<file path="src/rtl/uart_rx_cfg_if.sv">
// uart_rx_cfg_if: serial line plus received-word valid/ready stream of the configurable UART receiver
//   rxd        serial line into the receiver, idle high
//   tick       oversample strobe out of the receiver
//   data_out   received word, DATA_BITS wide
//   rx_valid   word available; rx_ready from the consumer accepts it
//   parity_err, frame_err, overrun  status of the held word
// master: the receiver side; slave: the pad/consumer side.
interface uart_rx_cfg_if #(parameter int DATA_BITS = 8);
  logic                 rxd;
  logic                 tick;
  logic [DATA_BITS-1:0] data_out;
  logic                 rx_valid;
  logic                 rx_ready;
  logic                 parity_err;
  logic                 frame_err;
  logic                 overrun;
  modport master (input rxd, rx_ready, output tick, data_out, rx_valid, parity_err, frame_err, overrun);
  modport slave (output rxd, rx_ready, input tick, data_out, rx_valid, parity_err, frame_err, overrun);
endinterface

</file>
<file path="src/rtl/uart_rx_cfg.sv">
// uart_rx_cfg: parametrised UART receiver with oversample tick generator, parity/stop checking and valid/ready output
//   clk    system clock, rising edge
//   reset  synchronous, active-high; aborts any frame in flight
//   rx     uart_rx_cfg_if.master: rxd in, rx_ready in, tick/data_out/rx_valid/parity_err/frame_err/overrun out
module uart_rx_cfg #(
  parameter int DIVISOR    = 4,
  parameter int OVERSAMPLE = 16,
  parameter int DATA_BITS  = 8,
  parameter int PARITY     = 0,
  parameter int STOP_BITS  = 1
) (
  input logic               clk,
  input logic               reset,
  uart_rx_cfg_if.master     rx
);
  localparam int DW = (DIVISOR > 1) ? $clog2(DIVISOR) : 1;
  localparam int SW = $clog2(OVERSAMPLE);
  localparam int BW = $clog2(DATA_BITS + 1);
  localparam logic [DW-1:0] DIV_LAST = DW'(DIVISOR - 1);
  localparam logic [SW-1:0] SC_HALF  = SW'(OVERSAMPLE / 2 - 1);
  localparam logic [SW-1:0] SC_LAST  = SW'(OVERSAMPLE - 1);
  localparam logic [BW-1:0] BIT_LAST = BW'(DATA_BITS - 1);
  typedef enum logic [2:0] {S_IDLE, S_START, S_DATA, S_PARITY, S_STOP, S_BREAK} state_t;
  state_t               r_state, w_next;
  logic [1:0]           r_sync;
  logic [DW-1:0]        r_div;
  logic [SW-1:0]        r_sc;
  logic [BW-1:0]        r_bit;
  logic                 r_stop;
  logic [DATA_BITS-1:0] r_shift;
  logic                 r_perr, r_ferr, r_commit;
  logic [DATA_BITS-1:0] r_data;
  logic                 r_valid, r_perr_o, r_ferr_o, r_ovr;
  logic                 w_rxs, w_tick, w_half, w_end, w_last_stop;
  assign w_rxs       = r_sync[1];
  assign w_tick      = r_div == DIV_LAST;
  assign w_half      = r_sc == SC_HALF;
  assign w_end       = r_sc == SC_LAST;
  assign w_last_stop = (STOP_BITS == 1) || r_stop;
  always_comb begin
    w_next = r_state;
    if (w_tick)
      case (r_state)
        S_IDLE:   w_next = w_rxs ? S_IDLE : S_START;
        S_START:  if (w_half) w_next = w_rxs ? S_IDLE : S_DATA;
        S_DATA:   if (w_end && r_bit == BIT_LAST) w_next = (PARITY != 0) ? S_PARITY : S_STOP;
        S_PARITY: if (w_end) w_next = S_STOP;
        S_STOP:   if (w_end && w_last_stop) w_next = w_rxs ? S_IDLE : S_BREAK;
        default:  w_next = w_rxs ? S_IDLE : S_BREAK;
      endcase
  end
  always_ff @(posedge clk) begin
    if (reset) begin
      r_sync   <= 2'b11;
      r_div    <= '0;
      r_state  <= S_IDLE;
      r_sc     <= '0;
      r_bit    <= '0;
      r_stop   <= 1'b0;
      r_shift  <= '0;
      r_perr   <= 1'b0;
      r_ferr   <= 1'b0;
      r_commit <= 1'b0;
      r_data   <= '0;
      r_valid  <= 1'b0;
      r_perr_o <= 1'b0;
      r_ferr_o <= 1'b0;
      r_ovr    <= 1'b0;
    end else begin
      r_sync   <= {r_sync[0], rx.rxd};
      r_div    <= w_tick ? '0 : r_div + 1'b1;
      r_state  <= w_next;
      // commit lands one cycle after the final stop-bit sample, once frame flags are settled
      r_commit <= w_tick && r_state == S_STOP && w_end && w_last_stop;
      if (w_tick) begin
        r_sc <= (w_next != r_state || w_end) ? '0 : r_sc + 1'b1;
        if (r_state == S_START) begin
          r_bit  <= '0;
          r_stop <= 1'b0;
          r_perr <= 1'b0;
          r_ferr <= 1'b0;
        end
        if (r_state == S_DATA && w_end) begin
          r_shift <= {w_rxs, r_shift[DATA_BITS-1:1]};
          r_bit   <= r_bit + 1'b1;
        end
        // odd parity wants total XOR of 1, even wants 0
        if (r_state == S_PARITY && w_end) r_perr <= (^r_shift ^ w_rxs) != (PARITY == 1);
        if (r_state == S_STOP && w_end) begin
          r_stop <= ~r_stop;
          if (!w_rxs) r_ferr <= 1'b1;
        end
      end
      if (r_commit && (!r_valid || rx.rx_ready)) begin
        r_data   <= r_shift;
        r_perr_o <= r_perr;
        r_ferr_o <= r_ferr;
        r_valid  <= 1'b1;
        r_ovr    <= 1'b0;
      end else if (r_commit) begin
        r_ovr <= 1'b1;
      end else if (r_valid && rx.rx_ready) begin
        r_valid <= 1'b0;
        r_ovr   <= 1'b0;
      end
    end
  end
  assign rx.tick       = w_tick;
  assign rx.data_out   = r_data;
  assign rx.rx_valid   = r_valid;
  assign rx.parity_err = r_perr_o;
  assign rx.frame_err  = r_ferr_o;
  assign rx.overrun    = r_ovr;
endmodule

</file>
<file path="src/flat_wrapper.sv">
// flat-port wrapper written by rule: the top's interface ports become plain ports
module uart_rx_cfg_flat 
#(
  parameter int DIVISOR    = 4,
  parameter int OVERSAMPLE = 16,
  parameter int DATA_BITS  = 8,
  parameter int PARITY     = 0,
  parameter int STOP_BITS  = 1
)
  (clk, reset, rx_rxd, rx_rx_ready, rx_tick, rx_data_out, rx_rx_valid, rx_parity_err, rx_frame_err, rx_overrun);
  uart_rx_cfg_if #(.DATA_BITS(DATA_BITS)) rx_i ();
  input logic clk;
  input logic reset;
  input wire logic [$bits(rx_i.rxd)-1:0] rx_rxd;
  input wire logic [$bits(rx_i.rx_ready)-1:0] rx_rx_ready;
  output wire logic [$bits(rx_i.tick)-1:0] rx_tick;
  output wire logic [$bits(rx_i.data_out)-1:0] rx_data_out;
  output wire logic [$bits(rx_i.rx_valid)-1:0] rx_rx_valid;
  output wire logic [$bits(rx_i.parity_err)-1:0] rx_parity_err;
  output wire logic [$bits(rx_i.frame_err)-1:0] rx_frame_err;
  output wire logic [$bits(rx_i.overrun)-1:0] rx_overrun;
  assign rx_i.rxd = rx_rxd;
  assign rx_i.rx_ready = rx_rx_ready;
  assign rx_tick = rx_i.tick;
  assign rx_data_out = rx_i.data_out;
  assign rx_rx_valid = rx_i.rx_valid;
  assign rx_parity_err = rx_i.parity_err;
  assign rx_frame_err = rx_i.frame_err;
  assign rx_overrun = rx_i.overrun;
  uart_rx_cfg #(.DIVISOR(DIVISOR), .OVERSAMPLE(OVERSAMPLE), .DATA_BITS(DATA_BITS), .PARITY(PARITY), .STOP_BITS(STOP_BITS)) u_core (.clk(clk), .reset(reset), .rx(rx_i));
endmodule
</file>
<file path="config.mk">
export PLATFORM = ihp-sg13g2
export DESIGN_NAME = uart_rx_cfg_flat
export DESIGN_NICKNAME = d
export VERILOG_FILES = /design/src/rtl/uart_rx_cfg_if.sv /design/src/rtl/uart_rx_cfg.sv /design/src/flat_wrapper.sv
export SDC_FILE = /design/constraint.sdc
export NUM_CORES = 1
export LEC_CHECK = 0
export BUFFER_PORTS_ARGS = -buffer_cell sg13g2_buf_2
export CORE_MARGIN = 20
export CORE_UTILIZATION = 50
export CTS_CLUSTER_DIAMETER = 80
export CTS_CLUSTER_SIZE = 4
export DETAILED_ROUTE_END_ITERATION = 16
export PLACE_DENSITY = 0.72
export SLEW_MARGIN = 10
export SYNTH_ARGS = -nofsm -noshare
export SYNTH_HDL_FRONTEND = slang
export SYNTH_SLANG_ARGS = --single-unit
</file>
<file path="constraint.sdc">
create_clock -name clk -period 1.3 [get_ports clk]
set_input_delay 0.195 -clock clk [delete_from_list [all_inputs] [get_ports clk]]
set_output_delay 0.195 -clock clk [all_outputs]
set_load 0.05 [all_outputs]
</file>
======== Yosys cells after proc, flatten, opt, wreduce, memory -nomap -nowiden ========
Index checks and enable logic that the tools add are counted.
storage, ports and cells
  bits in registers ....................... 38
  output and inout bits ................... 13
  logic and storage cells ................. 72
operators by class
  equality and inequality tests ........... 10
  bitwise logic cells ..................... 1
  add/subtract/negate cells ............... 3
  reduce and logical (&&, ||, !) cells .... 23
  multiplexer cells ....................... 21
operators with widths
  cell                                                  number
  2-to-1 mux 3 bit                                      6
  case mux 3 bit (5 select lines)                       1
  2-to-1 mux 4 bit                                      3
  2-to-1 mux 1 bit                                      10
  adder 4 x 1 -> 4 bit (second input constant)          2
  equality test 4 x 3 -> 1 bit (second input constant)  2
  logical AND 1 bit                                     8
  AND reduction 2 bit                                   4
  nonzero test 2 bit                                    4
  parity 8 bit                                          1
  equality test 3 x 2 -> 1 bit (second input constant)  2
  equality test 4 bit (second input constant)           1
  OR reduction 2 bit                                    2
  equality test 3 x 1 -> 1 bit (second input constant)  1
  equality test 3 bit (second input constant)           1
  zero test 3 bit                                       1
  != test 3 bit                                         1
  adder 2 x 1 -> 2 bit (second input constant)          1
  equality test 2 bit (second input constant)           1
  logical OR 1 bit                                      2
  2-to-1 mux 2 bit                                      1
  != test 2 bit (second input constant)                 1
  zero test 1 bit                                       1
  bitwise XOR 1 bit                                     1

======== Depth between registers and ports, before layout ========
Gate-level depths: netlist of the first run.
  word-level depth ........................ 8
  depth in mapped cells ................... 7
  mapped depth without buffers ............ 6

======== Worst setup path after synthesis of the first run ========
No wires, ideal clock.
  kind .................................... reg2reg
  from .................................... register u_core.r_div[0]
  to ...................................... register u_core.r_bit[3]
  stages on the path, launching flop included .. 8
  arrival time ............................ 0.942 ns
  path buffers ............................ 1
  path slack .............................. 0.237 ns
  cells stage by stage .................... dfrbpq_1 nand2_2 inv_2 nand4_1 buf_4 or2_1 or2_1 a21oi_2
between the ends
  cells in the longest elaborated chain, start to end .. 2
RTL lines
  item                           RTL line            text
  start: declaration             uart_rx_cfg.sv:26   logic [DW-1:0] r_div;
  start signal: assignment       uart_rx_cfg.sv:71   r_div <= w_tick ? '0 : r_div + 1'b1;
  equality test 2 bit            uart_rx_cfg.sv:36   assign w_tick = r_div == DIV_LAST;
  named net rx_tick              flat_wrapper.sv:16  output wire logic [$bits(rx_i.tick)-1:0] rx_tick;
  AND reduction 2 bit (no line)  n/a
  end signal: assignment         uart_rx_cfg.sv:85   r_bit <= r_bit + 1'b1;
  end: declaration               uart_rx_cfg.sv:28   logic [BW-1:0] r_bit;
The timed path passes the listed nets, and every way through them passes these cells.
A chain may end at the register's enable or synchronous reset.

======== Worst setup path after layout of the first run ========
  from .................................... register u_core.r_div[0]
  to ...................................... output port rx_tick
between the ends
  cells in the longest elaborated chain, start to end .. 1
RTL lines
  item                 RTL line
  equality test 2 bit  uart_rx_cfg.sv:36
  end: declaration     flat_wrapper.sv:16
Every way passes these cells.

==> results of run 1 <==
[kinds of logic (layout without fill, tap and decap cells)]
logic type             after synthesis  after routing
AO/OA/AOI/OAI                       43             43
other                                1             38
flip-flops                          38             38
AND/OR/NAND/NOR                    103            103
XOR/XNOR                             9              9
buffers and inverters               17             49
[cells in the final DEF (no fill, tap or decap), types with 6 or more instances in the layout]
master / n
a21oi_1: 28
tiehi: 38
buf_1: 16
nor2_1: 14
nand2_1: 48
xnor2_1: 7
dfrbpq_1: 38
buf_2: 17
inv_1: 6
nand3_1: 7
buf_4: 9
[power by group through the flow]
stage | logic [mW] | registers, mW | clock network (mW)
floorplan | 0.0447 | 1.61 | 0
global placement | 0.0553 | 1.61 | 0
detailed placement | 0.0561 | 1.61 | 0
CTS | 0.0564 | 1.59 | 0.533
global route | 0.0663 | 1.59 | 0.576
finish | 0.0580 | 1.59 | 0.517
[final timing paths]
check | start | endpoint | slack (ps)
max | u_core.r_div[0] | rx_tick | 130
min | rx_rx_ready | u_core.rx.overrun | 130
max reg2reg | u_core.r_sc[1] | u_core.r_bit[3] | 130
min reg2reg | u_core.r_sync[0] | u_core.r_sync[1] | 290
[area by class of cell]
class / instances / area, um^2 / share of cell area (%)
clock buffer: 9 / 131 / 3.24
clock inverter: 2 / 10.9 / 0.270
inverter: 5 / 29.0 / 0.720
tie: 38 / 276 / 6.84
timing repair buffer: 33 / 270 / 6.70
multi-input combinational: 155 / 1460 / 36.1
sequential: 38 / 1860 / 46.2
[routing by layer]
layer / global-route usage [%] / part of all wire, % / up-vias
Metal3: 7.24 / 44 / 2
Metal2: 12.9 / 56 / 635
Metal5: 0 / 0 / -
Metal1: - / - / 846
Metal4: 0 / 0.43 / 0
[sequential cells by signal (all words and copies together) (netlist names)]
name,count
u_core.r_shift,8
u_core.rx.data_out,8
u_core.r_bit,4
u_core.r_sc,4
u_core.r_state,3
u_core.r_div,2
u_core.r_sync,2
u_core.r_commit,1
u_core.r_ferr,1
u_core.r_perr,1
u_core.rx.frame_err,1
u_core.rx.overrun,1
u_core.rx.parity_err,1
u_core.rx.rx_valid,1
[what timing repair did]
| action | CTS | global route |
|---|---|---|
| setup endpoints to repair | 0 | 9 |
| hold buffers | 0 | 0 |
| gates resized for setup | 0 | 0 |
[worst max-delay path, stage by stage, from the launching register on]
cell and delay, ps:
dfrbpq_1 220, nand2_2 150, inv_2 110, buf_1 120
buf_2 160
[per-stage QoR]
step                cells  worst slack [ps]
finish                280               129
global route          280              3.01
CTS                   280               105
detailed placement    269               128
global placement      269               169
floorplan             248               237
==> metrics.md, run 1 <==
| Metric | Value |
|---|---|
| Largest cells by area after synthesis | dfrbpq_1 53%, nand2_1 9.9%, a21oi_1 7.2% |
| Max-fanout violation count | 0 |
| Wire length on Metal2 | 2.88 mm |
| Initial antenna violation count | 0 |
| Post-placement cell area | 3890 um^2 |
| Total congestion overflow | 0 |
| Metal4 wire len | 22 um |
| Core area | 6630 um^2 |
| Clock-pin slew on the worst setup and hold paths | 40 ps |
| First-pass GRT wire length | 8.49 mm |
| Global Route Usage Sum | 4.85% |
| Design Power | 2.17 mW |
| PD cells | 537 nW/um^2 |
| Post-synthesis mux area share | 0% |
| Post-CTS Setup Bufs | 0 |
| Core Rows | 21 |
| Port-buffer cells | 16 |
| Final Hold Fails | 0 |
| Worst hold slack | 129 ps |
| Initial drt markers | 72 |
| Kind of critical path | reg2out |
| Worst hold path stage count | 2 |
| XOR/XNOR share of the synthesized area | 3.70% |
| GP Congestion | 0.468 |
| Most frequent cell after synthesis | nand2_1 |
| Die width | 124 um |
| Clock Sink Count | 38 |
| Antenna cells | 0 |
| Sw frac | 14.2% |
| Warnings from Yosys | 1 |
| DR WL Metal3 | 2.25 mm |
| ANT nets after route | 0 |
| Synth top area share | 52.7% |
| Internal cell power | 1.86 mW |
| Compound-Gate Fraction of Synth Area | 12.0% |
| Status | completed |
| Die footprint | 15400 um^2 |
| Vias in the first global route | 1519 |
| Min cycle time layout | 1170 ps |
| Setup TNS Final | 0 ps |
| Maximum fanout along the worst path | 7 |
| Synth Area per Inst | 16.7 um^2 |
| Post-DP HPWL | 3.94 mm |
| Largest family of logic cells by synthesized area | simple AND/OR/NAND/NOR gates |
| Insertion delay to the later sink of the worst-skew pair | 230 ps |
| Crit. End Element | primary output |
| DR vias/cell | 5.30 |
| Sw power | 307 uW |
| Fillers | 364 |
| Final core occ | 60.8% |
| Tcrit/Tclk final | 90.1% |
| Clock skew | 3.85 ps |
| F_max | 0.854 GHz |
| Cell variety after synth | 33 |
| Max Slew Vio Count | 0 |
| Wirelength per Cell | 18.4 um |
| DR DRC count | 0 |
| Synth area leader | dfrbpq_1 |
| Final WL | 5.15 mm |
| Share of post-route cells with drive strength above 1 | 12.5% |
| RSZ-0062 raised after global routing | false |
| Post-synthesis simple-gate area fraction | 25.5% |
| CTS Buffer Depth | 2 |
| Post-Syn Instances | 211 |
| Pin count of the biggest net entering global routing | 9 |
| Flops & latches, synth | 38 |
| Sequential share of power | 73.5% |
| Clock power share | 23.9% |
| Logic gate share of total power | 2.7% |
| IO Count | 17 |
| Final count of negative-setup-slack endpoints | 0 |
| Seq/Total Area, Yosys | 52.7% |
| Worst R2R Path Depth | 6 |
| Worst Path Required | 1110 ps |
| Max transition margin | 91.1% |
| Leak Pwr | 174 nW |
| Main synth FF type | dfrbpq_1 |
| Max cap viols | 0 |
| Startpoint Class | flop |
| Hold crit path type | in2reg |
| CP arrival | 980 ps |
| Top cells by count, synth | 48 x nand2_1, 38 x dfrbpq_1, 28 x a21oi_1 |
| Initial Util | 53.3% |
| CTS HTree Levels | 3 |
| Synthesized cell area | 3530 um^2 |
| Post-layout net count | 284 |
| CTS tree | done |
| Tapcells | 0 |
| VDD IR max | 0.00497 V |
| Root Buffer | buf_4 |
| Post-Layout Inst Area | 4030 um^2 |
| First-pass DRT Iterations | 4 |
| Layout area overhead | 14.2% |
| Num CTS Buffers | 9 |
| Worst slew pin tran | 224 ps |
| Die Ht | 124 um |
| Via count | 1483 |
No activity file was read; power rests on OpenSTA's default activity.
==> inputs of run 2 (changes only) <==
Settings changed: ABC_AREA set to 1, CELL_PAD_IN_SITES_DETAIL_PLACEMENT set to 1, CELL_PAD_IN_SITES_GLOBAL_PLACEMENT set to 1, CORE_UTILIZATION 50 to 47, PLACE_DENSITY 0.72 to 0.82.
==> metrics.md, run 2 <==
| Metric | Value |
|---|---|
| First-pass GRT wire length | 9.38 mm |
| Post-placement cell area | 3790 um^2 |
| Core area | 6670 um^2 |
| Post-Syn Instances | 205 |
| RSZ-0062 raised after global routing | true |
| CTS tree | done |
| Most frequent cells in the layout | 38 x dfrbpq_1, 38 x tiehi, 30 x a21oi_1 |
| Synth area leader | dfrbpq_1 |
| Insertion delay to the later sink of the worst-skew pair | 220 ps |
| IO Count | 17 |
| Synth Area per Inst | 16.2 um^2 |
| Num CTS Buffers | 9 |
| Critical Path Source | u_core.r_sc[1] |
| Startpoint Class | flop |
| Max Slew Vio Count | 0 |
| Post-layout net count | 280 |
| Layout area overhead | 18.2% |
| Status | completed |
| VDD IR max | 0.00630 V |
| Warnings from Yosys | 1 |
| Synth top area share | 55.9% |
| Wirelength per Cell | 20.3 um |
| Most frequent cell after synthesis | dfrbpq_1 |
| XOR/XNOR share of the synthesized area | 4.36% |
| Compound-Gate Fraction of Synth Area | 17.3% |
| Design Power | 2.21 mW |
| Final count of negative-setup-slack endpoints | 0 |
| Antenna cells | 0 |
| Hold crit path type | in2reg |
| DR vias/cell | 5.36 |
| Final setup margin | 122 ps |
| Fin cells | 276 |
| Max transition margin | 90.9% |
| Most frequent CP cell | nand2_2 |
| CP arrival | 1280 ps |
| Post-CTS Setup Bufs | 0 |
| Flop-to-flop setup slack | 120 ps |
| Total congestion overflow | 0 |
| Largest cells by area after synthesis | dfrbpq_1 56%, a21oi_1 8.4%, o21ai_1 7.6% |
| Port-buffer cells | 16 |
| Leak Pwr | 151 nW |
| CTS Buffer Depth | 2 |
| Stages on the worst setup path | 8 |
| Root Buffer | buf_4 |
| CP Cell Sequence | nand2_2 > nor2_2 > nand2_2 > nor2b_1 > nand2_2 > o21ai_1 > a22oi_1 > nor2_1 |
| PD cells | 561 nW/um^2 |
| Flops & latches, synth | 38 |
| Clock-pin slew on the worst setup and hold paths | 40 ps |
| CTS HTree Levels | 3 |
| Bufs and invs on worst path | 0 |
| Global Route Usage Sum | 5.43% |
| Pin count of the biggest net entering global routing | 9 |
| First-pass DRT Iterations | 4 |
| Main synth FF type | dfrbpq_1 |
| Core Rows | 21 |
| Worst Path Required | 1400 ps |
| Max incr delay on CP | 200 ps |
| Top cells by count, synth | 38 x dfrbpq_1, 31 x a21oi_1, 28 x o21ai_1 |
| Kind of critical path | reg2reg |
| Clock Sink Count | 38 |
| Final Hold Fails | 0 |
| GP Congestion | 0.470 |
| Post-synthesis simple-gate area fraction | 16.8% |
| Die width | 124 um |
| Hold Path Origin | rx_rxd |
| Critical R2R Launch | u_core.r_sc[1] |
| Fillers | 484 |
| Initial drt markers | 75 |
| Initial antenna violation count | 0 |
| Seq/Total Area, Yosys | 55.9% |
| Dpl cells | 265 |
| Crit. End Element | flop |
| Max-fanout violation count | 0 |
| Die Ht | 124 um |
| Slowest CP cell | dfrbpq_1 |
| Worst slew pin tran | 229 ps |
| Initial Util | 50.0% |
| Min cycle time layout | 1180 ps |
| Post-Layout Inst Area | 3940 um^2 |
| Post-DP HPWL | 4.24 mm |
| ANT nets after route | 0 |
| Cell variety after synth | 24 |
| Tapcells | 0 |
| Dpl ws | 95.9 ps |
| Final WL | 5.60 mm |
| Die footprint | 15400 um^2 |
| F_max | 0.849 GHz |
| Setup TNS Final | 0 ps |
| Via count | 1480 |
| Largest family of logic cells by synthesized area | compound AO/OA/AOI/OAI gates |
| Top Family by Delay on Critical Path | simple AND/OR/NAND/NOR gates |
| Share of post-route cells with drive strength above 1 | 14.9% |
| Worst hold path stage count | 2 |
| Max cap viols | 0 |
| Worst R2R Path Depth | 8 |
| Tcrit/Tclk final | 90.6% |
| Post-synthesis mux area share | 0% |
| Vias in the first global route | 1579 |
| Maximum fanout along the worst path | 5 |
| DR DRC count | 0 |
| Clock skew | 4.96 ps |
| Synthesized cell area | 3330 um^2 |
-- run 2: changes by cell type after synthesis, sizes merged, moves of 5 or more --
cell | before | now
buf | 12 | 4
inv | 5 | 26
nand2 | 49 | 21
nand4 | 5 | 0
o21ai | 5 | 28
or2 | 5 | 0
-- run 2: cell families (layout without fill, tap and decap cells) --
family,count (synthesis),count (layout)
and+or+nand+nor,64,64
AOI/OAI and AO/OA,62,62
DFF,38,38
buffers and inverters,30,64
xor gates and xnor gates,10,10
other,1,38
-- run 2: layout make-up --
type,instances,area [um^2],area share (%)
tie cells,38,276,7.00
clock buffers,9,131,3.32
flip-flops and latches,38,1860,47.3
inverters,26,145,3.68
clock inverters,2,10.9,0.276
multi-input cells,136,1280,32.6
repair buffers,27,230,5.85
-- run 2: through the flow --
| step | util, % | hold slack [ps] |
|---|---|---|
| after floorplan | - | 248 |
| after global placement | 56.8 | 256 |
| after detailed placement | 56.8 | 262 |
| after CTS | 59.0 | 124 |
| after global routing | 59.1 | 109 |
| final | 59.1 | 131 |
-- run 2: power breakdown --
part	internal [mW]	switching (mW)	total, mW
Clock	0.258	0.260	0.518
Combinational	0.0248	0.0598	0.0847
Sequential	1.60	0.00995	1.61
Total	1.88	0.330	2.21
-- run 2: repair_timing --
item                                    4_1_cts  5_1_grt
endpoints found under the setup margin        0        6
resized for setup                             0        2
hold buffers                                  0        0
-- run 2: worst paths after layout --
kind,endpoint
setup / recovery,u_core.r_bit[3]
setup reg to reg,u_core.r_bit[3]
hold reg to reg,u_core.r_sync[1]
hold / removal,u_core.r_sync[0]
-- run 2: worst register-to-register path, delay by kind of cell, from the launching register on --
kind,cells,stage delay [ps]
and+or+nand+nor,6,600
AOI/OAI and AO/OA,2,230
DFF,1,200
-- run 2: per-layer routing --
layer / vias up / routed length (um) / global-route usage (%)
Metal3: 21 / 2400 / 8.25
Metal2: 642 / 3070 / 14.2
Metal4: 0 / 134 / 0
Metal5: - / 0 / 0
Metal1: 817 / - / -
==> inputs of run 3 (changes only) <==
Settings changed: BUFFER_PORTS_ARGS -buffer_cell sg13g2_buf_2 to unset, CORE_UTILIZATION 47 to 49, DONT_BUFFER_PORTS set to 1, PLACE_DENSITY 0.82 to unset, PLACE_DENSITY_LB_ADDON set to 0.1.
Clock period 1.3 ns to 1.23 ns, I/O delays scaled along.
==> metrics.md, run 3 (synthesis results as in run 2) <==
| Metric | Value |
|---|---|
| Post-Layout Inst Area | 3940 um^2 |
| CTS Buffer Depth | 2 |
| CTS tree | done |
| Tcrit/Tclk final | 96.3% |
| Sw power | 355 uW |
| Maximum fanout along the worst path | 7 |
| Die Ht | 122 um |
| Sw frac | 15.2% |
| VDD IR max | 0.00669 V |
| Post-placement cell area | 3660 um^2 |
| Startpoint Class | flop |
| Global Route Usage Sum | 5.79% |
| Sequential share of power | 72.4% |
| Antenna cells | 0 |
| Hold crit path type | in2reg |
| Commonest non-fill, non-tap cell in the layout | tiehi |
| Pin count of the biggest net entering global routing | 9 |
| Layout area overhead | 18.2% |
| Clock Sink Count | 38 |
| Initial Util | 51.1% |
| Critical R2R Launch | u_core.r_state[0] |
| Num CTS Buffers | 9 |
| CTS HTree Levels | 3 |
| Flop-to-flop setup slack | 50 ps |
| Post-DP HPWL | 4.63 mm |
| IO Count | 17 |
| DR DRC count | 0 |
| Clock power share | 23.5% |
| PD cells | 595 nW/um^2 |
| Total congestion overflow | 0 |
| Core area | 6520 um^2 |
| Initial drt markers | 73 |
| Clock-pin slew on the worst setup and hold paths | 40 ps |
| Worst R2R Path Depth | 9 |
| Most frequent cells in the layout | 38 x tiehi, 37 x dfrbpq_1, 29 x a21oi_1 |
| Clock skew | 7.33 ps |
| Kind of critical path | reg2reg |
| Leak Pwr | 145 nW |
| First-pass GRT wire length | 9.68 mm |
| Max-fanout violation count | 0 |
| Min cycle time layout | 1180 ps |
| Final count of negative-setup-slack endpoints | 0 |
| F_max | 0.844 GHz |
| CP arrival | 1290 ps |
| Vias in the first global route | 1519 |
| Final Hold Fails | 0 |
| Fillers | 455 |
| Die footprint | 15000 um^2 |
| Max transition margin | 89.9% |
| Hold Path Origin | rx_rxd |
| Wirelength per Cell | 22.8 um |
| RR Endpoint | u_core.r_sc[2] |
| Crit. End Element | flop |
| First-pass DRT Iterations | 4 |
| Die width | 122 um |
| Worst Path Required | 1330 ps |
| Hold Path End | u_core.r_sync[0] |
| Share of post-route cells with drive strength above 1 | 11.3% |
| GP Congestion | 0.511 |
| Max cap viols | 0 |
| Tapcells | 0 |
| Status | completed |
| Port-buffer cells | 0 |
| Via count | 1562 |
| Final core occ | 60.5% |
| Worst slew pin tran | 253 ps |
| Final WL | 6.27 mm |
| DR vias/cell | 5.68 |
| Post-layout net count | 279 |
| Initial antenna violation count | 0 |
| Core Rows | 21 |
| Logic gate share of total power | 4.1% |
| Worst hold path stage count | 1 |
| Internal cell power | 1.99 mW |
| Max Slew Vio Count | 0 |
| ANT nets after route | 0 |
| Root Buffer | buf_4 |
| Insertion delay to the later sink of the worst-skew pair | 230 ps |
run 3: cell count changes in the layout (fill, tap and decap cells not counted), moves of 3 or more:
cell	change
nor2_1	-3
nor2_2	+3
buf_2	-18
buf_1	+15
run 3: worst max path at each step:
stage	from	to	depth (start not counted)
6_report	u_core.r_state[0]	u_core.r_sc[2]	9
3_3_place_gp	u_core.r_sc[1]	u_core.r_shift[6]	8
2_1_floorplan	u_core.rx.rx_valid	u_core.rx.data_out[5]	6
5_1_grt	u_core.r_sc[3]	u_core.r_sc[2]	8
3_5_place_dp	u_core.r_sc[1]	u_core.r_sc[2]	8
4_1_cts	u_core.r_sc[1]	u_core.r_sc[3]	8
run 3: power by group through the flow:
stage          Clock [mW]  Sequential [mW]  Combinational (mW)
2_1_floorplan           0             1.71              0.0650
3_3_place_gp            0             1.72              0.0787
3_5_place_dp            0             1.72              0.0815
4_1_cts             0.571             1.70              0.0823
5_1_grt             0.621             1.70               0.109
6_report            0.551             1.70              0.0955
run 3: final cells by class:
| type | count | area (um^2) | share of cell area (%) |
|---|---|---|---|
| clock inverter | 2 | 10.9 | 0.276 |
| multi-input combinational | 136 | 1300 | 33.1 |
| timing repair buffer | 26 | 207 | 5.25 |
| clock buffer | 9 | 131 | 3.32 |
| sequential | 38 | 1860 | 47.3 |
| tie | 38 | 276 | 7.00 |
| inverter | 26 | 147 | 3.73 |
run 3: timing repair:
action	4_1_cts	5_1_grt
hold buffers	0	1
gates resized for setup	0	9
endpoints found under the setup margin	0	15
hold endpoints to repair	0	5
setup buffers	0	11
run 3: metrics by stage:
stage	worst slack [ps]	cells	TNS, ps	hold slack, ps	total power, mW
after detailed placement	41.4	252	0	247	1.80
after CTS	20.7	263	0	3.51	2.35
after global placement	102	252	0	243	1.79
final	45.6	275	0	53.8	2.34
after global routing	-78.9	275	-285	37.7	2.43
after floorplan	220	242	0	237	1.78
run 3: critical path, stage by stage, from the launching register on:
cell and delay [ps]:
dfrbpq_1 250, nor2_1 110, nand2_1 130, inv_1 60, nand3_1 120, nand2_1 60, nor3_1 50, nor2_1 80
nand2_2 90, a21oi_1 80
run 3: metal layers:
layer / wire length, um / track usage, %
Metal4: 125 / 0
Metal3: 2540 / 8.29
Metal2: 3600 / 15.9
Metal5: 0 / 0
